==> config.mk <==
export PLATFORM = asap7
export DESIGN_NAME = cache_fill_fsm
export DESIGN_NICKNAME = d
export VERILOG_FILES = /design/src/rtl/cache_fill_pkg.sv /design/src/rtl/wrap_cnt.sv /design/src/rtl/cache_fill_fsm.sv
export SDC_FILE = /design/constraint.sdc
export NUM_CORES = 1
export LEC_CHECK = 0
export ABC_AREA = 1
export BUFFER_PORTS_ARGS = -buffer_cell BUFx2_ASAP7_75t_R
export CORE_UTILIZATION = 40
export CORNER = TC
export CTS_BUF_LIST = BUFx16f_ASAP7_75t_R
export DETAILED_ROUTE_END_ITERATION = 16
export PLACE_DENSITY = 0.7
export SLEW_MARGIN = 30
export SYNTH_ARGS = -nofsm -noshare
export SYNTH_HDL_FRONTEND = slang
export SYNTH_SLANG_ARGS = --single-unit
==> constraint.sdc <==
# times in ps, capacitances in fF
create_clock -name clk -period 270 [get_ports clk]
set_input_delay 27 -clock clk [delete_from_list [all_inputs] [get_ports clk]]
set_output_delay 27 -clock clk [all_outputs]
set_load 5 [all_outputs]
==> src/rtl/cache_fill_pkg.sv <==
// rtl/cache_fill_pkg.sv - shared types, widths and offset helper for the cache fill controller
// Purpose: state encoding, default-configuration widths and the modulo offset add
//          used by cache_fill_fsm and wrap_cnt.
// Contents:
//   fill_state_t - IDLE / FILL / TAG
//   OFF_W        - word-offset width for the default block size
//   BYTE_OFF_W   - byte-offset width (word offset plus the 2-byte word lane bit)
//   off_add      - (a + b) mod n for power-of-two n
package cache_fill_pkg;

  typedef enum logic [1:0] {
    IDLE = 2'd0,
    FILL = 2'd1,
    TAG  = 2'd2
  } fill_state_t;

  localparam int DEF_WORDS_PER_BLOCK = 8;
  localparam int OFF_W               = $clog2(DEF_WORDS_PER_BLOCK);
  localparam int BYTE_OFF_W          = OFF_W + 1;

  // n is a power of two, so masking is the modulo; the result never carries
  // out of the block offset field.
  function automatic logic [31:0] off_add(input logic [31:0] a,
                                          input logic [31:0] b,
                                          input logic [31:0] n);
    return (a + b) & (n - 32'd1);
  endfunction

endpackage

==> src/rtl/wrap_cnt.sv <==
// rtl/wrap_cnt.sv - clearable, enable-gated up counter
// Purpose: issue / receive word counters of the fill controller.
// Ports:
//   clk, rst_n - clock, asynchronous active-low reset
//   clr        - synchronous clear (wins over en)
//   en         - count enable
//   cnt        - current count, W bits
module wrap_cnt #(
  parameter int W = 4
) (
  input  logic         clk,
  input  logic         rst_n,
  input  logic         clr,
  input  logic         en,
  output logic [W-1:0] cnt
);

  always_ff @(posedge clk or negedge rst_n) begin
    if (!rst_n) begin
      cnt <= '0;
    end else if (clr) begin
      cnt <= '0;
    end else if (en) begin
      cnt <= cnt + W'(1);
    end
  end

endmodule

==> src/rtl/cache_fill_fsm.sv <==
// rtl/cache_fill_fsm.sv - cache miss block-fill controller
// Purpose: on a miss, request every word of the block from main memory, write each
//          returned word into the data array, then write the tag once. Stalls the
//          pipeline through fsm_busy while active.
// Optional feature: CACHE_CRITICAL_WORD_FIRST_EN - when defined the missed word is
//          requested first and requests wrap through the block; otherwise words are
//          requested in ascending order from the block base.
// Ports:
//   clk, rst_n          - clock, asynchronous active-low reset
//   miss_detected       - miss request, sampled in IDLE only
//   miss_address        - byte address of the missing access
//   mem_ready           - memory accepts a request this cycle
//   memory_data_valid   - returned word valid (in request order)
//   memory_data         - returned word
//   fsm_busy            - pipeline stall
//   mem_req             - read request
//   memory_address      - request byte address
//   write_data_array    - data-array write strobe
//   fill_word_index     - data-array word slot being written
//   fill_data           - pass-through of memory_data
//   write_tag_array     - tag/valid write strobe
//   fill_base           - latched block base address
module cache_fill_fsm
  import cache_fill_pkg::*;
#(
  parameter int ADDR_W          = 16,
  parameter int DATA_W          = 16,
  parameter int WORDS_PER_BLOCK = 8
) (
  input  logic                               clk,
  input  logic                               rst_n,
  input  logic                               miss_detected,
  input  logic [ADDR_W-1:0]                  miss_address,
  input  logic                               mem_ready,
  input  logic                               memory_data_valid,
  input  logic [DATA_W-1:0]                  memory_data,
  output logic                               fsm_busy,
  output logic                               mem_req,
  output logic [ADDR_W-1:0]                  memory_address,
  output logic                               write_data_array,
  output logic [$clog2(WORDS_PER_BLOCK)-1:0] fill_word_index,
  output logic [DATA_W-1:0]                  fill_data,
  output logic                               write_tag_array,
  output logic [ADDR_W-1:0]                  fill_base
);

  localparam int IDX_W = $clog2(WORDS_PER_BLOCK);
  localparam int CNT_W = IDX_W + 1;
  localparam logic [CNT_W-1:0]  N_CNT     = CNT_W'(WORDS_PER_BLOCK);
  localparam logic [ADDR_W-1:0] BASE_MASK = ~ADDR_W'(2 * WORDS_PER_BLOCK - 1);

  fill_state_t        state_q, state_d;
  logic [IDX_W-1:0]   start_off_q, start_off_d;
  logic [CNT_W-1:0]   icnt, rcnt;
  logic               miss_take, issue, accept;
  logic [IDX_W-1:0]   req_off, wr_off;

`ifdef CACHE_CRITICAL_WORD_FIRST_EN
  assign start_off_d = miss_address[IDX_W:1];
`else
  assign start_off_d = '0;
`endif

  assign miss_take = (state_q == IDLE) && miss_detected;
  assign issue     = (state_q == FILL) && (icnt < N_CNT) && mem_ready;
  // Uses the pre-edge icnt: a return can only match a request already issued.
  assign accept    = (state_q == FILL) && memory_data_valid && (rcnt < icnt);

  assign req_off   = IDX_W'(off_add(32'(start_off_q), 32'(icnt), 32'(WORDS_PER_BLOCK)));
  assign wr_off    = IDX_W'(off_add(32'(start_off_q), 32'(rcnt), 32'(WORDS_PER_BLOCK)));
  assign fill_data = memory_data;

  wrap_cnt #(.W(CNT_W)) u_issue_cnt (
    .clk   (clk),
    .rst_n (rst_n),
    .clr   (miss_take),
    .en    (issue),
    .cnt   (icnt)
  );

  wrap_cnt #(.W(CNT_W)) u_recv_cnt (
    .clk   (clk),
    .rst_n (rst_n),
    .clr   (miss_take),
    .en    (accept),
    .cnt   (rcnt)
  );

  always_ff @(posedge clk or negedge rst_n) begin
    if (!rst_n) begin
      state_q     <= IDLE;
      fill_base   <= '0;
      start_off_q <= '0;
    end else begin
      state_q <= state_d;
      if (miss_take) begin
        fill_base   <= miss_address & BASE_MASK;
        start_off_q <= start_off_d;
      end
    end
  end

  always_comb begin
    state_d          = state_q;
    fsm_busy         = 1'b0;
    mem_req          = 1'b0;
    memory_address   = '0;
    write_data_array = 1'b0;
    fill_word_index  = '0;
    write_tag_array  = 1'b0;
    case (state_q)
      IDLE: begin
        if (miss_detected) state_d = FILL;
      end
      FILL: begin
        fsm_busy         = 1'b1;
        mem_req          = (icnt < N_CNT);
        memory_address   = fill_base + ADDR_W'({req_off, 1'b0});
        write_data_array = accept;
        fill_word_index  = wr_off;
        if (accept && (rcnt == N_CNT - CNT_W'(1))) state_d = TAG;
      end
      TAG: begin
        fsm_busy        = 1'b1;
        write_tag_array = 1'b1;
        state_d         = IDLE;
      end
      default: state_d = IDLE;
    endcase
  end

endmodule

==> impl_metrics.sql, run 1 <==
INSERT INTO impl_metrics (metric_group, metric, value, unit) VALUES
('setup_path', 'arrival', '235', 'ps'),
('timing', 'timing.setup.tns', '0', 'ps'),
('cells_and_area', 'layout.nets', '289', ''),
('global_routing', 'use_m4', '2.08', '%'),
('synth', 'yosys.cell_types.count', '25', ''),
('clock_tree', 'clk_pin_slew', '11', 'ps'),
('synth', 'ys_top_cells_by_count', '26 x BUFx2, 25 x NOR2x1, 24 x AND3x1', ''),
('routing', 'num_vias', '1661', ''),
('timing', 'setup_violations', '0', ''),
('routing', 'avgRoutedWirePerCell', '1.43', 'um'),
('place', 'place.port_buffers', '50', ''),
('synth', 'synth.top_cells.by_area', 'DFFASRHQNx1 37%, NOR2x1 9.8%, AND3x1 9.4%', ''),
('timing', 'layout_min_cycle_time', '262', 'ps'),
('clock_tree', 'tritoncts', 'done', ''),
('timing', 'worst_slew_pin_tran', '106', 'ps'),
('cells_and_area', 'drive_gt1_share', '35.5', '%'),
('timing', 'final.setup_skew', '1.57', 'ps'),
('routing', 'routed_wirelength', '437', 'um'),
('timing', 'fmaxAchievable', '3820', 'MHz'),
('synth', 'synthMostInstantiatedCell', 'BUFx2', ''),
('global_routing', 'grt_usage', '6.18', '%'),
('clock_tree', 'clock_sink_count', '22', ''),
('setup_path', 'critical_path.endpoint_type', 'output port', ''),
('cells_and_area', 'areaGrowthSynthToFinish', '30.1', '%'),
('routing', 'routed-wl-m4', '35', 'um'),
('job', 'cap_viol_max_count', '0', ''),
('cells_and_area', 'fin_cells', '305', ''),
('synth', 'mappedNetlistArea', '22.4', 'um^2'),
('global_routing', 'grt_most_used_layer', 'M3', ''),
('synth', 'synth_top_cell_area_share', '37.3', '%'),
('floorplan', 'ioPinCount', '92', ''),
('floorplan', 'die_area', '89.8', 'um^2'),
('floorplan', 'row_count', '27', ''),
('setup_path', 'timing.critical_path.from_type', 'flop', ''),
('floorplan', 'die_w', '9.48', 'um'),
('routing', 'avgViaCountPerCell', '5.45', ''),
('power', 'p_leak', '20.3', 'nW'),
('clock_tree', 'clockRootBuffer', 'BUFx16f', ''),
('routing', 'dr.first_iter.drc_count', '36', ''),
('cells_and_area', 'antenna-diode-count', '0', ''),
('floorplan', 'initial_core_util', '41.4', '%'),
('place', 'placed_cells', '291', ''),
('setup_path', 'timing.rr.start', 'u_recv_cnt.cnt[2]', ''),
('synth', 'yosysWarningCount', '1', ''),
('routing', 'wirelength_m2', '148', 'um'),
('setup_path', 'worstPathRequired', '243', 'ps'),
('outcome', 'status', 'finished, final reports clean', ''),
('setup_path', 'setup.worst_path.class', 'flop to output port', ''),
('timing', 'grt_setup_unrepaired', 'no', ''),
('power', 'ir_drop', '6090', 'uV'),
('setup_path', 'r2r.worst_path.cells', '7', ''),
('synth', 'asyncSetResetFlopFracSynth', '100', '%'),
('setup_path', 'timing.critical_path.from', 'u_recv_cnt.cnt[2]', ''),
('global_routing', 'grt.overflow.total', '0', ''),
('clock_tree', 'cts_buffers', '3', ''),
('floorplan', 'fp.coreArea', '53.9', 'um^2'),
('synth', 'yosysTopAreaCell', 'DFFASRHQNx1', ''),
('clock_tree', 'cts.path.max_buffers', '2', ''),
('timing', 'timing.final.hold_violations', '0', ''),
('clock_tree', 'cts-hold-fix-buffers', '0', ''),
('place', 'detailed_place_hpwl', '340', 'um'),
('global_routing', 'first_pass_grt_wire_length', '706', 'um'),
('power', 'power_density', '35100', 'nW/um^2'),
('synth', 'yosysSeqAreaShare', '37.3', '%'),
('synth', 'synth_area_per_cell', '0.121', 'um^2'),
('min_path', 'hold_path_class', 'primary input to async pin', ''),
('global_routing', 'm2_usage', '11.5', '%'),
('setup_path', 'cp_max_fo', '6', ''),
('routing', 'dr.pass1.iters', '4', ''),
('global_routing', 'grt_start_max_net_pins', '32', ''),
('synth', 'synth_flop_cell', 'DFFASRHQNx1', ''),
('clock_tree', 'cts-htree-levels', '1', ''),
('place', 'gp_routability_congestion', '0.494', ''),
('floorplan', 'die_height', '9.48', 'um'),
('timing', 'final-max-slew-violation-count', '0', ''),
('cells_and_area', 'final_util', '53.9', '%'),
('routing', 'ant_nets', '0', ''),
('clock_tree', 'clock_latency', '37', 'ps'),
('timing', 'max-slew-margin-rel', '67.0', '%'),
('synth', 'yosys_register_bits', '22', ''),
('routing', 'wl_m3', '211', 'um'),
('timing', 'finalCritPeriodShare', '97.0', '%'),
('global_routing', 'grt.m3_usage', '13.1', '%'),
('global_routing', 'first_global_vias', '1625', ''),
('synth', 'synthesis.instances', '185', ''),
('routing', 'remaining_drc_errors', '0', '');
-- critical path, cell delays in order (launching register included) --
cell and delay [ps]:
DFFASRHQNx1 83, XNOR2x1 33, NAND2x1 21, NOR2x2 18, NOR2x2 17, BUFx4f 24
-- layer usage --
layer / up-vias / share of wire [%]
M4: 78 / 8.0
M6: 0 / 0
M3: 75 / 48
M1: 655 / -
M7: - / 0
M5: 0 / 9.6
M2: 853 / 34
-- cell usage in the layout, fill, tap and decap left out, types with 4 or more instances in the layout --
| cell | Yosys | final |
|---|---|---|
| OAI21x1 | 5 | 5 |
| TIEHIx1 | 1 | 22 |
| NAND2x1 | 12 | 12 |
| AND3x1 | 24 | 24 |
| AO21x1 | 15 | 15 |
| AOI21x1 | 4 | 4 |
| BUFx2 | 26 | 49 |
| NOR2x1 | 25 | 25 |
| DFFASRHQNx1 | 22 | 22 |
| INVx2 | 4 | 5 |
| TIELOx1 | 1 | 5 |
| BUFx3 | 2 | 13 |
| NOR2x2 | 4 | 4 |
| INVx1 | 23 | 22 |
-- stage by stage --
step / worst slack, ps / power (mW) / instance area, um^2 / hold WS, ps
4_1_cts: 1.44 / 1.01 / 28.6 / 5.01
3_3_place_gp: 31.0 / 0.871 / 27.1 / 44.8
3_5_place_dp: 29.1 / 0.875 / 27.1 / 45.4
5_1_grt: 1.07 / 1.06 / 29.1 / 6.70
6_report: 8.10 / 1.02 / 29.1 / 2.80
2_1_floorplan: 35.6 / 0.745 / 23.4 / 5.84
-- where the power goes --
group          internal (mW)  switching (mW)  leakage, nW  total, mW
clock                 0.0785          0.0380         1.61      0.116
sequential             0.168          0.0491         3.90      0.217
combinational          0.282           0.407         14.8      0.689
-- kinds of logic after synthesis --
logic type,after synthesis,synth area share (%)
and+or+nand+nor,74,31.8
other,2,0.391
DFF,22,37.3
xor gates and xnor gates,5,3.72
AOI/OAI and AO/OA,27,11.9
buffers and inverters,55,14.8
-- sequential cells by signal, indices dropped and copies added (netlist names) --
register	flops
state_q	2
u_issue_cnt.cnt	4
u_recv_cnt.cnt	4
fill_base	12
-- repair_timing --
item                                    in CTS  in global routing
resized for setup                            2                  2
pin swaps                                    1                  4
endpoints found under the setup margin       1                  2
setup buffers                                5                  5
-- area by class of cell --
class                      count  area [um^2]
clock buffer                   3        0.962
clock inverter                 1       0.0729
sequential                    22         8.34
multi-input combinational    106         10.6
timing repair buffer          65         5.09
tie                           27         1.18
fill                         292         24.8
inverter                      27         1.25
tap                           54         1.57
-- worst paths after layout --
kind                            slack [ps]           endpoint
worst min register to register          77       fill_base[4]
worst max register to register          28  u_recv_cnt.cnt[1]
worst max-delay path                     8   write_data_array
worst min-delay path                     3      fill_base[10]
min in group clk                        11       fill_base[4]
max in group asynchronous              240         state_q[0]
Power figures use the tool's default switching activity.
==> inputs of run 2 (changes only) <==
--- a/config.mk
+++ b/config.mk
@@ -10,8 +10,10 @@
 export CORE_UTILIZATION = 40
 export CORNER = TC
 export CTS_BUF_LIST = BUFx16f_ASAP7_75t_R
+export CTS_CLUSTER_DIAMETER = 8
 export DETAILED_ROUTE_END_ITERATION = 16
 export PLACE_DENSITY = 0.7
+export RECOVER_POWER = 100
 export SLEW_MARGIN = 30
 export SYNTH_ARGS = -nofsm -noshare
 export SYNTH_HDL_FRONTEND = slang
==> impl_metrics.sql, run 2 (synthesis gave the netlist of run 1 again) <==
INSERT INTO impl_metrics (metric_group, metric, value, unit) VALUES
('job', 'cap_viol_max_count', '0', ''),
('power', 'ir_drop', '6090', 'uV'),
('clock_tree', 'clock_sink_count', '22', ''),
('global_routing', 'grt_start_max_net_pins', '32', ''),
('power', 'combPwrFrac', '67.4', '%'),
('timing', 'setup_violations', '0', ''),
('timing', 'final.setup_skew', '1.57', 'ps'),
('setup_path', 'slowest_stage_cell_crit_path', 'DFFASRHQNx1', ''),
('cells_and_area', 'drive_gt1_share', '35.1', '%'),
('clock_tree', 'cts-htree-levels', '1', ''),
('clock_tree', 'cts.path.max_buffers', '2', ''),
('power', 'internal_power', '0.526', 'mW'),
('power', 'total_switching_power', '0.494', 'mW'),
('place', 'placed_cells', '291', ''),
('floorplan', 'die_area', '89.8', 'um^2'),
('power', 'power.share.sequential', '21.2', '%'),
('routing', 'wl_m3', '211', 'um'),
('timing', 'worst_slew_pin_tran', '106', 'ps'),
('setup_path', 'timing.critical_path.from_type', 'flop', ''),
('routing', 'avgViaCountPerCell', '5.45', ''),
('global_routing', 'grt_usage', '6.18', '%'),
('setup_path', 'rrSetupSlack', '25', 'ps'),
('outcome', 'status', 'finished, final reports clean', ''),
('floorplan', 'fp.coreArea', '53.9', 'um^2'),
('timing', 'final-max-slew-violation-count', '0', ''),
('setup_path', 'critical_path.endpoint_type', 'output port', ''),
('setup_path', 'worstPathRequired', '243', 'ps'),
('cells_and_area', 'layout_common_cells', '50 x BUFx2, 25 x AND3x1, 25 x NOR2x1', ''),
('cells_and_area', 'most_common_library_cell_in_the_layout_ignoring_fill_and_taps', 'BUFx2', ''),
('cells_and_area', 'areaGrowthSynthToFinish', '30.0', '%'),
('cells_and_area', 'antenna-diode-count', '0', ''),
('timing', 'timing.final.hold_violations', '0', ''),
('routing', 'wirelength_m2', '148', 'um'),
('floorplan', 'die_w', '9.48', 'um'),
('power', 'share_clk_of_total_power', '11.4', '%'),
('floorplan', 'initial_core_util', '41.4', '%'),
('setup_path', 'cp_common_cell', 'NOR2x2', ''),
('clock_tree', 'cts-hold-fix-buffers', '0', ''),
('routing', 'ant_nets', '0', ''),
('routing', 'routed-wl-m4', '35', 'um'),
('power', 'sw_share', '48.4', '%'),
('timing', 'timing.setup.tns', '0', 'ps'),
('timing', 'finalCritPeriodShare', '96.9', '%'),
('timing', 'max-slew-margin-rel', '67.0', '%'),
('cells_and_area', 'postLayoutCellArea', '29.1', 'um^2'),
('timing', 'hold_slack', '2.80', 'ps'),
('min_path', 'hold_path_class', 'primary input to async pin', ''),
('power', 'p_leak', '20.2', 'nW'),
('power', 'report.power.total', '1.02', 'mW'),
('routing', 'num_vias', '1661', ''),
('global_routing', 'grt.overflow.total', '0', ''),
('floorplan', 'ioPinCount', '92', ''),
('timing', 'grt_setup_unrepaired', 'no', ''),
('routing', 'remaining_drc_errors', '0', ''),
('setup_path', 'arrival', '235', 'ps'),
('setup_path', 'cp_max_fo', '6', ''),
('timing', 'layout_min_cycle_time', '262', 'ps'),
('routing', 'dr.first_iter.drc_count', '36', ''),
('floorplan', 'row_count', '27', ''),
('global_routing', 'first_pass_grt_wire_length', '706', 'um'),
('clock_tree', 'clock_latency', '37', 'ps'),
('timing', 'fmaxAchievable', '3820', 'MHz'),
('clock_tree', 'clockRootBuffer', 'BUFx16f', ''),
('cells_and_area', 'largest_registers', 'fill_base x12, u_issue_cnt.cnt x4, u_recv_cnt.cnt x4', ''),
('power', 'power_density', '35100', 'nW/um^2'),
('cells_and_area', 'fillers', '292', ''),
('place', 'place.port_buffers', '50', ''),
('clock_tree', 'tritoncts', 'done', ''),
('cells_and_area', 'largest_register_ff_count', '12', ''),
('routing', 'dr.pass1.iters', '4', ''),
('setup_path', 'worst_path_largest_cell_delay', '83', 'ps'),
('routing', 'avgRoutedWirePerCell', '1.43', 'um'),
('place', 'placement.cell_area', '27.1', 'um^2'),
('setup_path', 'critical_path_cell_sequence', 'XNOR2x1 > NAND2x1 > NOR2x2 > NOR2x2 > BUFx4f', ''),
('place', 'gp_routability_congestion', '0.494', ''),
('global_routing', 'first_global_vias', '1625', ''),
('setup_path', 'setup.worst_path.class', 'flop to output port', ''),
('clock_tree', 'cts_buffers', '3', ''),
('routing', 'routed_wirelength', '437', 'um'),
('cells_and_area', 'layout.nets', '289', ''),
('cells_and_area', 'top_register', 'fill_base', ''),
('floorplan', 'die_height', '9.48', 'um'),
('cells_and_area', 'fin_cells', '305', ''),
('clock_tree', 'clk_pin_slew', '11', 'ps'),
('place', 'detailed_place_hpwl', '340', 'um');
run 2: changes by cell type in the layout (fill, tap and decap cells not counted):
cell / previous run / this run
AND3x1: 24 / 25
AND3x2: 1 / 0
BUFx2: 49 / 50
BUFx3: 13 / 12
run 2: path summary, 6_finish.rpt:
kind / from / end / depth (start not counted)
max in group asynchronous: rst_n / state_q[0] / 1
max: u_recv_cnt.cnt[2] / write_data_array / 5
max reg2reg: u_recv_cnt.cnt[2] / u_recv_cnt.cnt[1] / 7
min: rst_n / fill_base[10] / 1
min in group clk: miss_address[4] / fill_base[4] / 2
min reg2reg: fill_base[4] / fill_base[4] / 2
run 2: worst max-delay path, delay by kind of cell (launching register included):
family | cells | cell delay, ps
buf+inv | 1 | 24
simple gates | 3 | 56
flops | 1 | 83
xor+xnor | 1 | 33
run 2: what timing repair did:
| action | CTS | global route |
|---|---|---|
| pin swaps | 1 | 4 |
| endpoints found under the setup margin | 1 | 2 |
| resized for setup | 2 | 2 |
| setup buffers | 5 | 5 |
run 2: layer usage:
layer / vias to the layer above / global-route usage [%] / share of wire, %
M3: 75 / 13.1 / 48
M1: 655 / - / -
M6: 0 / 0 / 0
M4: 78 / 2.08 / 8.0
M5: 0 / 3.48 / 9.6
M2: 853 / 11.5 / 34
M7: - / 0 / 0
run 2: through the flow:
stage	util (%)	worst slack [ps]
2_1_floorplan	-	35.6
3_3_place_gp	50.2	31.0
3_5_place_dp	50.2	29.1
4_1_cts	53.0	1.44
5_1_grt	53.9	1.39
6_report	53.9	8.40
run 2: area by class of cell:
class | count | area [um^2] | area share [%]
clock buffer | 3 | 0.962 | 3.31
clock inverter | 1 | 0.0729 | 0.251
inverter | 27 | 1.25 | 4.32
multi-input combinational | 106 | 10.6 | 36.5
sequential | 22 | 8.34 | 28.7
tap | 54 | 1.57 | 5.42
tie | 27 | 1.18 | 4.06
timing repair buffer | 65 | 5.07 | 17.5
run 2: power by group through the flow:
stage / clock network [mW] / registers, mW / logic, mW
detailed placement: 0 / 0.220 / 0.655
CTS: 0.118 / 0.217 / 0.673
global route: 0.120 / 0.220 / 0.716
global placement: 0 / 0.220 / 0.651
finish: 0.116 / 0.217 / 0.688
floorplan: 0 / 0.217 / 0.528
==> inputs of run 3 (changes only) <==
==> constraint.sdc (replaced) <==
# times in ps, capacitances in fF
create_clock -name clk -period 250 [get_ports clk]
set_input_delay 25 -clock clk [delete_from_list [all_inputs] [get_ports clk]]
set_output_delay 25 -clock clk [all_outputs]
set_load 5 [all_outputs]
==> impl_metrics.sql, run 3 (synthesis gave the netlist of run 1 again) <==
INSERT INTO impl_metrics (metric_group, metric, value, unit) VALUES
('outcome', 'status', 'complete, but fails checks', ''),
('outcome', 'violations_in_the_final_reports', 'hold timing, setup timing', ''),
('job', 'cap_viol_max_count', '0', ''),
('global_routing', 'first_global_vias', '1631', ''),
('routing', 'wl_m3', '221', 'um'),
('cells_and_area', 'largest_registers', 'fill_base x12, u_issue_cnt.cnt x4, u_recv_cnt.cnt x4', ''),
('global_routing', 'first_pass_grt_wire_length', '723', 'um'),
('routing', 'dr.first_iter.drc_count', '30', ''),
('routing', 'avgViaCountPerCell', '5.49', ''),
('cells_and_area', 'antenna-diode-count', '0', ''),
('timing', 'final.setup_skew', '1.49', 'ps'),
('cells_and_area', 'top_register', 'fill_base', ''),
('floorplan', 'die_height', '9.48', 'um'),
('timing', 'layout_min_cycle_time', '251', 'ps'),
('timing', 'final-max-slew-violation-count', '0', ''),
('clock_tree', 'clock_sink_count', '22', ''),
('cells_and_area', 'drive_gt1_share', '37.0', '%'),
('routing', 'routed-wl-m4', '38', 'um'),
('routing', 'avgRoutedWirePerCell', '1.49', 'um'),
('clock_tree', 'tritoncts', 'done', ''),
('clock_tree', 'clock_latency', '37', 'ps'),
('setup_path', 'critical_path.top_delay_family', 'buffers and inverters', ''),
('clock_tree', 'clockRootBuffer', 'BUFx16f', ''),
('setup_path', 'setup.worst_path.class', 'flop to output port', ''),
('routing', 'ant_nets', '0', ''),
('min_path', 'hold_path_class', 'primary input to async pin', ''),
('setup_path', 'timing.rr.start', 'state_q[1]', ''),
('routing', 'num_vias', '1708', ''),
('place', 'gp_routability_congestion', '0.500', ''),
('global_routing', 'grt_start_max_net_pins', '23', ''),
('timing', 'finalCritPeriodShare', '101', '%'),
('timing', 'max-slew-margin-rel', '68.6', '%'),
('floorplan', 'row_count', '27', ''),
('cells_and_area', 'most_common_library_cell_in_the_layout_ignoring_fill_and_taps', 'BUFx2', ''),
('cells_and_area', 'layout_common_cells', '51 x BUFx2, 25 x AND3x1, 25 x NOR2x1', ''),
('routing', 'dr.pass1.iters', '4', ''),
('setup_path', 'critical_path_cell_sequence', 'INVx2 > BUFx3 > NOR2x1 > OR2x2 > BUFx2', ''),
('timing', 'worst_slew_pin_tran', '101', 'ps'),
('place', 'detailed_place_hpwl', '358', 'um'),
('setup_path', 'r2r.worst_path.cells', '5', ''),
('cells_and_area', 'largest_register_ff_count', '12', ''),
('setup_path', 'timing.critical_path.from_type', 'flop', ''),
('setup_path', 'worst_path_largest_cell_delay', '70', 'ps'),
('power', 'p_leak', '21.0', 'nW'),
('global_routing', 'grt.overflow.total', '0', ''),
('power', 'power_density', '38000', 'nW/um^2'),
('setup_path', 'critical_path.endpoint_type', 'output port', ''),
('global_routing', 'grt_usage', '6.39', '%'),
('setup_path', 'cp_max_fo', '10', ''),
('power', 'ir_drop', '6490', 'uV'),
('timing', 'timing.setup.tns', '-2.37', 'ps'),
('power', 'internal_power', '0.582', 'mW'),
('clock_tree', 'clk_pin_slew', '11', 'ps'),
('cells_and_area', 'layout.nets', '295', ''),
('timing', 'setup_violations', '2', ''),
('power', 'report.power.total', '1.12', 'mW'),
('floorplan', 'die_area', '89.8', 'um^2'),
('power', 'power.share.sequential', '20.4', '%'),
('timing', 'layout_setup_ws', '-1.28', 'ps'),
('power', 'share_clk_of_total_power', '11.2', '%'),
('clock_tree', 'cts.path.max_buffers', '2', ''),
('floorplan', 'die_w', '9.48', 'um'),
('cells_and_area', 'fillers', '310', ''),
('routing', 'routed_wirelength', '464', 'um'),
('setup_path', 'rrSetupSlack', '7', 'ps'),
('cells_and_area', 'area_taken_by_flip_flops_and_latches', '8.34', 'um^2'),
('power', 'sw_share', '48.2', '%'),
('clock_tree', 'cts-hold-fix-buffers', '0', ''),
('power', 'combPwrFrac', '68.4', '%'),
('setup_path', 'worstPathRequired', '225', 'ps'),
('floorplan', 'ioPinCount', '92', ''),
('timing', 'grt_setup_unrepaired', 'yes', ''),
('routing', 'remaining_drc_errors', '0', ''),
('setup_path', 'arrival', '226', 'ps'),
('timing', 'fmaxAchievable', '3980', 'MHz'),
('routing', 'wirelength_m2', '161', 'um'),
('setup_path', 'timing.critical_path.from', 'state_q[0]', ''),
('timing', 'timing.final.hold_violations', '1', ''),
('place', 'place.port_buffers', '50', ''),
('clock_tree', 'cts_buffers', '3', ''),
('power', 'total_switching_power', '0.542', 'mW'),
('floorplan', 'fp.coreArea', '53.9', 'um^2'),
('setup_path', 'critPathBufInv', '3', ''),
('cells_and_area', 'multi_input_area', '10.7', 'um^2'),
('timing', 'hold_slack', '-0.187', 'ps'),
('clock_tree', 'cts-htree-levels', '1', ''),
('cells_and_area', 'areaGrowthSynthToFinish', '32.3', '%'),
('setup_path', 'slowest_stage_cell_crit_path', 'DFFASRHQNx1', ''),
('floorplan', 'initial_core_util', '41.4', '%'),
('setup_path', 'regToRegEndpoint', 'u_recv_cnt.cnt[1]', '');
[run 3: worst max-delay path by stage]
stage	end	slack [ps]	cells after the start
floorplan	u_recv_cnt.cnt[1]	16	7
global placement	write_data_array	17	5
detailed placement	write_data_array	16	5
CTS	write_data_array	-0.5	7
global route	write_data_array	-8	5
finish	fsm_busy	-1	5
[run 3: timing repair]
| item | in CTS | in global routing |
|---|---|---|
| resized for setup | 8 | 1 |
| endpoints found under the setup margin | 21 | 2 |
| setup buffers | 8 | 1 |
| pin swaps | 4 | 2 |
| cloned | 0 | 1 |
[run 3: per-stage QoR]
step                      hold slack [ps]  instance area (um^2)  worst slack [ps]  util [%]  instances
after floorplan                      3.84                  23.4              15.6         -        210
after global placement               42.5                  27.6              16.6      51.2        297
after detailed placement             43.5                  27.6              15.8      51.2        297
after CTS                            2.88                  29.6            -0.506      54.8        309
after global routing                 3.58                  29.6             -8.33      54.8        311
final                              -0.187                  29.6             -1.28      54.8        311
[run 3: area by class of cell]
| type | count | area share [%] |
|---|---|---|
| Clock buffer | 3 | 3.25 |
| Timing Repair Buffer | 71 | 18.7 |
| Multi-Input combinational cell | 106 | 36.0 |
| Tie cell | 27 | 3.99 |
| Sequential cell | 22 | 28.2 |
| Tap cell | 54 | 5.33 |
| Clock inverter | 1 | 0.247 |
| Inverter | 27 | 4.24 |
[run 3: power groups by stage]
stage	clock network [mW]	registers, mW	logic (mW)
after CTS	0.127	0.229	0.770
final	0.126	0.229	0.769
after global routing	0.131	0.233	0.800
after detailed placement	0	0.233	0.729
after floorplan	0	0.235	0.570
after global placement	0	0.232	0.725
[run 3: per-layer routing]
metal	vias to the layer above	part of all wire (%)	global-route usage, %
M4	80	8.2	2.22
M5	0	9.5	3.24
M1	667	-	-
M2	871	35	12.2
M7	-	0	0
M6	0	0	0
M3	90	48	13.5
